`src/rtl/det_sequencer_if.sv`:
```
// ---------------------------------------------------------------------------
// det_sequencer_if
// Bundles the request, element-load, datapath and result handshakes of the
// determinant sequencer.
//   master : front end plus determinant datapath (drives start/size, elements,
//            abort, det_result, result_ready)
//   slave  : det_sequencer (drives ready flags, packed matrix, size, result,
//            result_valid, error, busy)
// ---------------------------------------------------------------------------
interface det_sequencer_if;
    logic         start;
    logic [7:0]   size;
    logic         start_ready;
    logic [7:0]   in_data;
    logic         in_valid;
    logic         in_ready;
    logic         abort;
    logic [199:0] det_matrix;
    logic [7:0]   det_size;
    logic [7:0]   det_result;
    logic [7:0]   result;
    logic         result_valid;
    logic         result_ready;
    logic         error;
    logic         busy;

    modport master (
        output start, size, in_data, in_valid, abort, det_result, result_ready,
        input  start_ready, in_ready, det_matrix, det_size, result, result_valid,
               error, busy
    );

    modport slave (
        input  start, size, in_data, in_valid, abort, det_result, result_ready,
        output start_ready, in_ready, det_matrix, det_size, result, result_valid,
               error, busy
    );
endinterface

```
`src/rtl/det_sequencer.sv`:
```
// ---------------------------------------------------------------------------
// det_sequencer
// Byte-serial front end for the matrix determinant datapath. A request
// latches the matrix order, the int8 elements are collected row-major into a
// 200-bit bus, bus and size are held for DET_LATENCY cycles, then the 8-bit
// determinant is captured and offered on a valid/ready handshake.
//
// Parameters:
//   DET_LATENCY : settle cycles before det_result is sampled (1..255)
// Ports:
//   clk   : rising-edge clock
//   rst_n : asynchronous active-low reset
//   bus   : det_sequencer_if.slave (start/size, in_data/in_valid/in_ready,
//           abort, det_matrix/det_size/det_result, result/result_valid/
//           result_ready, error, busy)
// Build option:
//   DET_SEQ_SIZE_CHECK_EN : reject sizes outside 2..5 with error=1 instead of
//                           clamping them into range.
// ---------------------------------------------------------------------------
module det_sequencer #(
    parameter int unsigned DET_LATENCY = 4
) (
    input  logic           clk,
    input  logic           rst_n,
    det_sequencer_if.slave bus
);

    typedef enum logic [1:0] {
        S_IDLE = 2'd0,
        S_LOAD = 2'd1,
        S_WAIT = 2'd2,
        S_DONE = 2'd3
    } state_e;

    localparam logic [7:0] WAIT_INIT = 8'(DET_LATENCY - 32'd1);

    state_e         state_q, state_d;
    logic [4:0]     k_q, k_d;
    logic [7:0]     wait_q, wait_d;
    logic [199:0]   matrix_q, matrix_d;
    logic [7:0]     size_q, size_d;
    logic [7:0]     result_q, result_d;
    logic           error_q, error_d;
    logic           result_valid_q, result_valid_d;
    logic           start_ready_q, start_ready_d;
    logic           in_ready_q, in_ready_d;
    logic           busy_q, busy_d;

    logic           size_ok_s;
    logic [7:0]     size_eff_s;
    logic [5:0]     nsq_s;
    logic [4:0]     last_k_s;
    logic           load_fire_s;

`ifdef DET_SEQ_SIZE_CHECK_EN
    // Out-of-range orders are rejected outright.
    assign size_ok_s  = (bus.size >= 8'd2) && (bus.size <= 8'd5);
    assign size_eff_s = bus.size;
`else
    // Out-of-range orders are clamped into 2..5 and always accepted.
    assign size_ok_s  = 1'b1;
    assign size_eff_s = (bus.size < 8'd2) ? 8'd2 :
                        ((bus.size > 8'd5) ? 8'd5 : bus.size);
`endif

    // Only the low 3 bits matter while loading: the latched order is 2..5.
    assign nsq_s       = {3'b000, size_q[2:0]} * {3'b000, size_q[2:0]};
    assign last_k_s    = 5'(nsq_s - 6'd1);
    assign load_fire_s = in_ready_q && bus.in_valid;

    // Next-state and datapath-register update; abort overrides everything.
    always_comb begin
        state_d  = state_q;
        k_d      = k_q;
        wait_d   = wait_q;
        matrix_d = matrix_q;
        size_d   = size_q;
        result_d = result_q;
        error_d  = error_q;

        if (bus.abort) begin
            state_d  = S_IDLE;
            k_d      = 5'd0;
            wait_d   = 8'd0;
            matrix_d = '0;
            size_d   = 8'd0;
            result_d = 8'd0;
            error_d  = 1'b0;
        end else begin
            case (state_q)
                S_IDLE: begin
                    if (bus.start) begin
                        matrix_d = '0;
                        k_d      = 5'd0;
                        result_d = 8'd0;
                        if (size_ok_s) begin
                            size_d  = size_eff_s;
                            error_d = 1'b0;
                            state_d = S_LOAD;
                        end else begin
                            // Rejected request: report straight away, nothing loaded.
                            size_d  = 8'd0;
                            error_d = 1'b1;
                            state_d = S_DONE;
                        end
                    end else begin
                        state_d = S_IDLE;
                    end
                end
                S_LOAD: begin
                    if (load_fire_s) begin
                        matrix_d[{k_q, 3'b000} +: 8] = bus.in_data;
                        k_d = k_q + 5'd1;
                        if (k_q == last_k_s) begin
                            wait_d  = WAIT_INIT;
                            state_d = S_WAIT;
                        end else begin
                            state_d = S_LOAD;
                        end
                    end else begin
                        state_d = S_LOAD;
                    end
                end
                S_WAIT: begin
                    if (wait_q == 8'd0) begin
                        result_d = bus.det_result;
                        state_d  = S_DONE;
                    end else begin
                        wait_d  = wait_q - 8'd1;
                        state_d = S_WAIT;
                    end
                end
                S_DONE: begin
                    if (bus.result_ready) begin
                        state_d = S_IDLE;
                    end else begin
                        state_d = S_DONE;
                    end
                end
                default: begin
                    state_d = S_IDLE;
                end
            endcase
        end

        // Status flags are decoded from the next state so they leave flops.
        start_ready_d  = (state_d == S_IDLE);
        in_ready_d     = (state_d == S_LOAD);
        busy_d         = (state_d != S_IDLE);
        result_valid_d = (state_d == S_DONE);
    end

    // State, counters, matrix/result storage and registered status outputs.
    always_ff @(posedge clk or negedge rst_n) begin
        if (!rst_n) begin
            state_q        <= S_IDLE;
            k_q            <= 5'd0;
            wait_q         <= 8'd0;
            matrix_q       <= '0;
            size_q         <= 8'd0;
            result_q       <= 8'd0;
            error_q        <= 1'b0;
            result_valid_q <= 1'b0;
            start_ready_q  <= 1'b1;
            in_ready_q     <= 1'b0;
            busy_q         <= 1'b0;
        end else begin
            state_q        <= state_d;
            k_q            <= k_d;
            wait_q         <= wait_d;
            matrix_q       <= matrix_d;
            size_q         <= size_d;
            result_q       <= result_d;
            error_q        <= error_d;
            result_valid_q <= result_valid_d;
            start_ready_q  <= start_ready_d;
            in_ready_q     <= in_ready_d;
            busy_q         <= busy_d;
        end
    end

    assign bus.start_ready  = start_ready_q;
    assign bus.in_ready     = in_ready_q;
    assign bus.busy         = busy_q;
    assign bus.det_matrix   = matrix_q;
    assign bus.det_size     = size_q;
    assign bus.result       = result_q;
    assign bus.result_valid = result_valid_q;
    assign bus.error        = error_q;

endmodule

```
`src/flat_wrapper.sv`:
```
// flat-port wrapper written by rule: the top's interface ports become plain ports
module det_sequencer_flat 
#(
    parameter int unsigned DET_LATENCY = 4
)
  (clk, rst_n, bus_start, bus_size, bus_in_data, bus_in_valid, bus_abort, bus_det_result, bus_result_ready, bus_start_ready, bus_in_ready, bus_det_matrix, bus_det_size, bus_result, bus_result_valid, bus_error, bus_busy);
  det_sequencer_if bus_i ();
  input  logic clk;
  input  logic rst_n;
  input wire logic [$bits(bus_i.start)-1:0] bus_start;
  input wire logic [$bits(bus_i.size)-1:0] bus_size;
  input wire logic [$bits(bus_i.in_data)-1:0] bus_in_data;
  input wire logic [$bits(bus_i.in_valid)-1:0] bus_in_valid;
  input wire logic [$bits(bus_i.abort)-1:0] bus_abort;
  input wire logic [$bits(bus_i.det_result)-1:0] bus_det_result;
  input wire logic [$bits(bus_i.result_ready)-1:0] bus_result_ready;
  output wire logic [$bits(bus_i.start_ready)-1:0] bus_start_ready;
  output wire logic [$bits(bus_i.in_ready)-1:0] bus_in_ready;
  output wire logic [$bits(bus_i.det_matrix)-1:0] bus_det_matrix;
  output wire logic [$bits(bus_i.det_size)-1:0] bus_det_size;
  output wire logic [$bits(bus_i.result)-1:0] bus_result;
  output wire logic [$bits(bus_i.result_valid)-1:0] bus_result_valid;
  output wire logic [$bits(bus_i.error)-1:0] bus_error;
  output wire logic [$bits(bus_i.busy)-1:0] bus_busy;
  assign bus_i.start = bus_start;
  assign bus_i.size = bus_size;
  assign bus_i.in_data = bus_in_data;
  assign bus_i.in_valid = bus_in_valid;
  assign bus_i.abort = bus_abort;
  assign bus_i.det_result = bus_det_result;
  assign bus_i.result_ready = bus_result_ready;
  assign bus_start_ready = bus_i.start_ready;
  assign bus_in_ready = bus_i.in_ready;
  assign bus_det_matrix = bus_i.det_matrix;
  assign bus_det_size = bus_i.det_size;
  assign bus_result = bus_i.result;
  assign bus_result_valid = bus_i.result_valid;
  assign bus_error = bus_i.error;
  assign bus_busy = bus_i.busy;
  det_sequencer #(.DET_LATENCY(DET_LATENCY)) u_core (.clk(clk), .rst_n(rst_n), .bus(bus_i));
endmodule
```
`config.mk`:
```
export PLATFORM = asap7
export DESIGN_NAME = det_sequencer_flat
export DESIGN_NICKNAME = d
export VERILOG_FILES = /design/src/rtl/det_sequencer_if.sv /design/src/rtl/det_sequencer.sv /design/src/flat_wrapper.sv
export SDC_FILE = /design/constraint.sdc
export NUM_CORES = 1
export LEC_CHECK = 0
export BUFFER_PORTS_ARGS = -buffer_cell BUFx4_ASAP7_75t_R
export CAP_MARGIN = 20
export CORE_MARGIN = 2
export CORE_UTILIZATION = 45
export CORNER = TC
export CTS_CLUSTER_DIAMETER = 30
export DETAILED_ROUTE_END_ITERATION = 10
export GPL_TIMING_DRIVEN = 0
export PLACE_DENSITY = 0.69
export SLEW_MARGIN = 20
export SYNTH_ARGS = -nofsm -noshare
export SYNTH_HDL_FRONTEND = slang
export SYNTH_SLANG_ARGS = --single-unit
```
`constraint.sdc`:
```
# times in ps, capacitances in fF
create_clock -name clk -period 350 [get_ports clk]
set_input_delay 35 -clock clk [delete_from_list [all_inputs] [get_ports clk]]
set_output_delay 35 -clock clk [all_outputs]
set_load 5 [all_outputs]
```
======== After elaboration in Yosys (flattened, before gate mapping) ========
Cells that the tools add are included.
operators by class
  reduce and logical (&&, ||, !) cells .... 14
  muxes and demuxes ....................... 33
  equality and inequality tests ........... 11
  shifts and indexed selects .............. 2
  add/subtract/negate cells ............... 4
  multipliers ............................. 1
  magnitude comparators ................... 2
operators with widths
  cell                                                                              count
  200-bit two-way mux                                                               3
  200-bit case mux with 2 select lines                                              1
  200-bit bitwise mux                                                               1
  8-bit by 10-bit variable shift with 200-bit output (first input constant)         1
  8-bit by 10-bit variable part select with 200-bit output                          1
  8-bit two-way mux                                                                 12
  8-bit case mux with 2 select lines                                                2
  5-bit two-way mux                                                                 3
  8-bit negation with 10-bit output                                                 1
  5-bit case mux with 2 select lines                                                1
  3-bit by 2-bit inequality test with 1-bit output (second input constant)          3
  3-bit nonzero test                                                                3
  8-bit by 3-bit greater-than comparator with 1-bit output (second input constant)  1
  8-bit zero test                                                                   1
  8-bit by 2-bit less-than comparator with 1-bit output (second input constant)     1
  2-bit two-way mux                                                                 4
  2-bit case mux with 4 select lines                                                1
  8-bit by 1-bit subtractor with 8-bit output (second input constant)               1
  2-bit == test (second input constant)                                             3
  3-bit inequality test (second input constant)                                     2
  3-bit AND reduction                                                               2
  2-bit nonzero test                                                                3
  5-bit by 1-bit adder with 5-bit output (second input constant)                    1
  5-bit == test                                                                     1
  8 further kinds                                                                   14
storage, ports and cells
  logic and storage cells ................. 78
  input bits .............................. 30
  output and inout port bits .............. 221
  register bits ........................... 236

======== Longest topological paths before layout ========
  depth in word-level cells ............... 8
  mapped depth ............................ 9

======== Worst setup path after synthesis ========
Ideal clock, no wire load.
  path type ............................... register to register
  from .................................... register u_core.in_ready_q (netlist: u_core.bus.in_ready)
  to ...................................... register u_core.matrix_q[6] (netlist: u_core.bus.det_matrix[6])
  arrival ................................. 269.5 ps
  setup slack ............................. 61.7 ps
  path buffers ............................ 2
  stages on the path, launching flop included .. 9
  period minus slack after synthesis ...... 288.3 ps
  cell sequence ........................... DFFASRHQNx1 > INVx2 > AO31x2 > AO21x1 > BUFx6f > AND3x4 > BUFx4f > AND3x1 > OA21x2
between the ends
  cells in the longest elaborated chain, start to end .. 3
ends and longest elaborated chain
  item                                                               line                  source
  start: declaration                                                 det_sequencer.sv:46   logic in_ready_q, in_ready_d;
  start signal: assignment                                           det_sequencer.sv:177  in_ready_q <= in_ready_d;
  1-bit logical AND                                                  det_sequencer.sv:69   assign load_fire_s = in_ready_q && bus.in_valid;
  3-bit by 2-bit inequality test with 1-bit output (no source line)  n/a
  3-bit AND reduction (no source line)                               n/a
  end signal: assignment                                             det_sequencer.sv:171  matrix_q <= matrix_d;
  end: declaration                                                   det_sequencer.sv:40   logic [199:0] matrix_q, matrix_d;
Every way passes these cells.
A chain may end at the register's enable or synchronous reset.

======== Worst setup path in the final report ========
  from .................................... register u_core.k_q[0]
  to ...................................... register u_core.matrix_q[25] (netlist: u_core.bus.det_matrix[25])
between the ends
  cells in the longest elaborated chain, start to end .. 6
  elaborated cells between the ends (all ways) .. 7
ends and longest elaborated chain
  item                                                                                                                            line                  source
  start: declaration                                                                                                              det_sequencer.sv:38   logic [4:0] k_q, k_d;
  start signal: assignment                                                                                                        det_sequencer.sv:169  k_q <= k_d;
  8-bit negation with 10-bit output (*)                                                                                           det_sequencer.sv:112  matrix_d[{k_q, 3'b000} +: 8] = bus.in_data;
  8-bit by 10-bit variable part select with 200-bit output or 8-bit by 10-bit variable shift with 200-bit output (tied branches)  det_sequencer.sv:112
  200-bit bitwise mux (*)                                                                                                         det_sequencer.sv:112
  200-bit two-way mux (*)                                                                                                         det_sequencer.sv:111  if (load_fire_s) begin
  200-bit case mux with 2 select lines (*)                                                                                        det_sequencer.sv:90   case (state_q)
  200-bit two-way mux (*)                                                                                                         det_sequencer.sv:81   if (bus.abort) begin
Every way passes the cells marked *; elsewhere a longest branch is shown, timed or not. The select of a mux whose other input is x is not followed.

==> flow_summary_export.csv <==
group,metric,value,unit
status,status,"completed",
layout,layout-drive-gt1-share,0.311,
setup_path,start_kind,"register",
place,hpwl,3310,um
clock_tree,clk_pin_slew,17,ps
die,die_area,504,um^2
setup_path,worst_ep_required_time,431,ps
routing,avgRoutedWirePerCell,2.63,um
clock_tree,post-cts-setup-buffers,0,
die,initial_core_util,0.462,
die,die_h,22.5,um
sta,finalCriticalPeriod,334,ps
sta,slew_headroom,0.659,
setup_path,end_kind,"register",
pwr,leakage,170,nW
setup_path,r2r_cells,6,
sta,worst_pin_slew,109,ps
die,die_w,22.5,um
place,dp_slack,23.2,ps
pwr,p_total,1.31,mW
pwr,ir_drop,0.00275,V
synth,ys_types,42,
worst_hold_path,hold_depth,4,
synth,yosysWarningCount,1,
grt,grt_use_total,0.104,
setup_path,worstReg2RegStart,"u_core.k_q[0]$_DFFE_PN0P_",
setup_path,r2r_slack,16,ps
layout,diodes,0,
worst_hold_path,hold_start,"bus_size[0]",
synth,syn-instance-count,1008,
grt,grt_max_degree,79,
routing,drc,0,
clock_tree,clock_sink_count,230,
synth,yosysSeqAreaShare,0.569,
clock_tree,h-tree-depth,1,
sta,fin_crit_sh,0.955,
layout,final_nets,1613,
synth,dominantRegCellSynth,"DFFASRHQNx1",
sta,fmax,2990,MHz
setup_path,r2r_end,"u_core.bus.det_matrix[25]$_DFFE_PN0P_",
synth,syn_area,153,um^2
die,pin_count,251,
sta,layout_setup_ws,15.8,ps
clock_tree,cts_tree,"done",
synth,synth-async-reset-ratio,1.00,
routing,drt-pass1-iter-count,5,
setup_path,path_class,"register to register",
place,port_buffers,243,
setup_path,cp_data_arrival_time,415,ps
layout,area_delta_synth_final,34.4,%
sta,rsz0062_at_grt,"false",
routing,vias,12400,
clock_tree,cts_buffers,28,
routing,ant_nets,0,
worst_hold_path,min_path_type,"primary input to register",
die,rows,67,
sta,drv_slew,0,
sta,hold_viol_final,0,
grt,grt_overflow,0,
pwr,power.density,6360,nW/um^2
clock_tree,cts_buffer_depth,3,
routing,finalWirelength,4560,um
sta,tns,0,ps
clock_tree,insertion_delay,100,ps
grt,grt_pass1_wl,6650,um
grt,grt_pass1_vias,11000,
routing,drt-initial-drc-count,359,
sta,setup_viol,0,
run,timing.max_cap.violations,0,
synth,avgSynthCellArea,0.152,um^2
routing,viasPerCell,7.14,
place,gp_congestion,0.579,
worst_hold_path,holdPathEnd,"u_core.bus.det_size[0]$_DFFE_PN0P_",
setup_path,crit_fanout,9,
synth,synth_seq_cells,230,
clock_tree,root_buffer,"BUFx4",
sta,clock_skew,6.79,ps
die,core,332,um^2
worst max-delay path, stage by stage, from the launching register on:
cell         delay, ps
DFFASRHQNx1         74
AND3x2              49
XNOR2x2             42
NOR2x1              36
AND3x1              60
AND3x1              33
AO21x1              16
flip-flops by register name (all words and copies together), names as in the netlist:
name and cells:
u_core.k_q 5, u_core.wait_q 8, u_core.bus.det_matrix 200, u_core.bus.result_valid 1
u_core.bus.result 8, u_core.bus.in_ready 1, u_core.bus.busy 1, u_core.bus.det_size 3
u_core.state_q 2, u_core.bus.start_ready 1
worst max path at each step:
stage,endpoint,slack [ps],start
2_1_floorplan,u_core.bus.det_matrix[6]$_DFFE_PN0P_,62,u_core.bus.in_ready$_DFF_PN0_
3_3_place_gp,u_core.bus.start_ready$_DFF_PN1_,-16,rst_n
3_5_place_dp,u_core.bus.det_matrix[25]$_DFFE_PN0P_,23,u_core.k_q[0]$_DFFE_PN0P_
4_1_cts,u_core.bus.det_matrix[25]$_DFFE_PN0P_,22,u_core.k_q[0]$_DFFE_PN0P_
5_1_grt,u_core.bus.det_matrix[25]$_DFFE_PN0P_,9,u_core.k_q[0]$_DFFE_PN0P_
6_report,u_core.bus.det_matrix[25]$_DFFE_PN0P_,16,u_core.k_q[0]$_DFFE_PN0P_
where the power goes:
group	total (mW)	internal [mW]	switching, mW
Combinational	0.214	0.0725	0.141
Clock	0.655	0.382	0.273
Sequential	0.441	0.435	0.00570
Total	1.31	0.890	0.420
repair_timing:
| action | CTS | global route |
|---|---|---|
| endpoints found under the hold margin | 181 | 8 |
| resized for setup | 0 | 0 |
| setup endpoints to repair | 0 | 0 |
| hold buffers | 58 | 5 |
cell type report:
cell class / instances / area (um^2)
fillers: 1797 / 126
flip-flops and latches: 230 / 87.2
repair buffers: 311 / 31.4
multi-input cells: 476 / 50.7
well taps: 134 / 3.91
plain buffers: 53 / 4.39
tie cells: 236 / 10.3
inverters: 247 / 10.9
clock inverters: 1 / 0.0729
clock buffers: 45 / 7.10
placed cells by master (no fill, tap or decap), types with 6 or more instances in the layout:
cell	netlist	layout
AND3x1	48	48
AND4x1	14	14
INVx1	240	240
DFFASRHQNx1	230	230
TIELOx1	1	6
TIEHIx1	1	230
AO22x1	57	57
AO32x1	82	82
NOR2x1	46	46
AOI21x1	9	9
AND2x2	23	23
OA21x2	17	17
AO22x2	15	15
OAI21x1	16	16
BUFx4	0	245
NAND2x1	13	13
AO21x1	73	73
BUFx2	41	110
OR3x1	11	11
OR4x1	20	20
BUFx8	0	35
cells by family after synthesis:
| group | share of synthesized area |
|---|---|
| AO/OA/AOI/OAI | 0.203 |
| AND/OR/NAND/NOR | 0.121 |
| XOR/XNOR | 0.00628 |
| flip-flops | 0.569 |
| buffers and inverters | 0.100 |
| other | 0.000571 |
| adder cells (fa/ha/maj) | 0.000856 |
cell usage after synthesis (all sizes together), types with 2 or more instances:
master	count	share of area
AOI21	9	0.0068
OR4	20	0.013
OA21	17	0.011
OR2	2	0.0017
DFFASRHQN	230	0.57
XNOR2	4	0.0042
BUF	53	0.029
OA211	2	0.0015
AND5	3	0.0023
OR3	13	0.0076
AO21	75	0.043
AND3	54	0.035
NAND2	13	0.0074
AND4	16	0.011
AND2	24	0.014
INV	247	0.071
OAI21	16	0.012
XOR2	2	0.0021
AO32	82	0.062
NOR2	46	0.026
AO22	72	0.063
OR5	2	0.0015
stage by stage:
stage | hold slack (ps) | utilization | instances | area, um^2
after floorplan | 8.33 | - | 1242 | 164
after global placement | 52.8 | 0.579 | 1619 | 192
after detailed placement | 44.6 | 0.583 | 1622 | 194
after CTS | 0.251 | 0.617 | 1726 | 205
after global routing | 3.99 | 0.620 | 1733 | 206
final | 8.99 | 0.620 | 1733 | 206
layer usage:
layer,up-vias,global-route usage,wire length [um]
M3,1085,0.209,2170
M2,6780,0.234,1560
M7,-,0,0
M5,0,0.0248,184
M1,4321,-,-
M6,0,0,0
M4,186,0.0434,635
(Power assumes the default switching activity.)
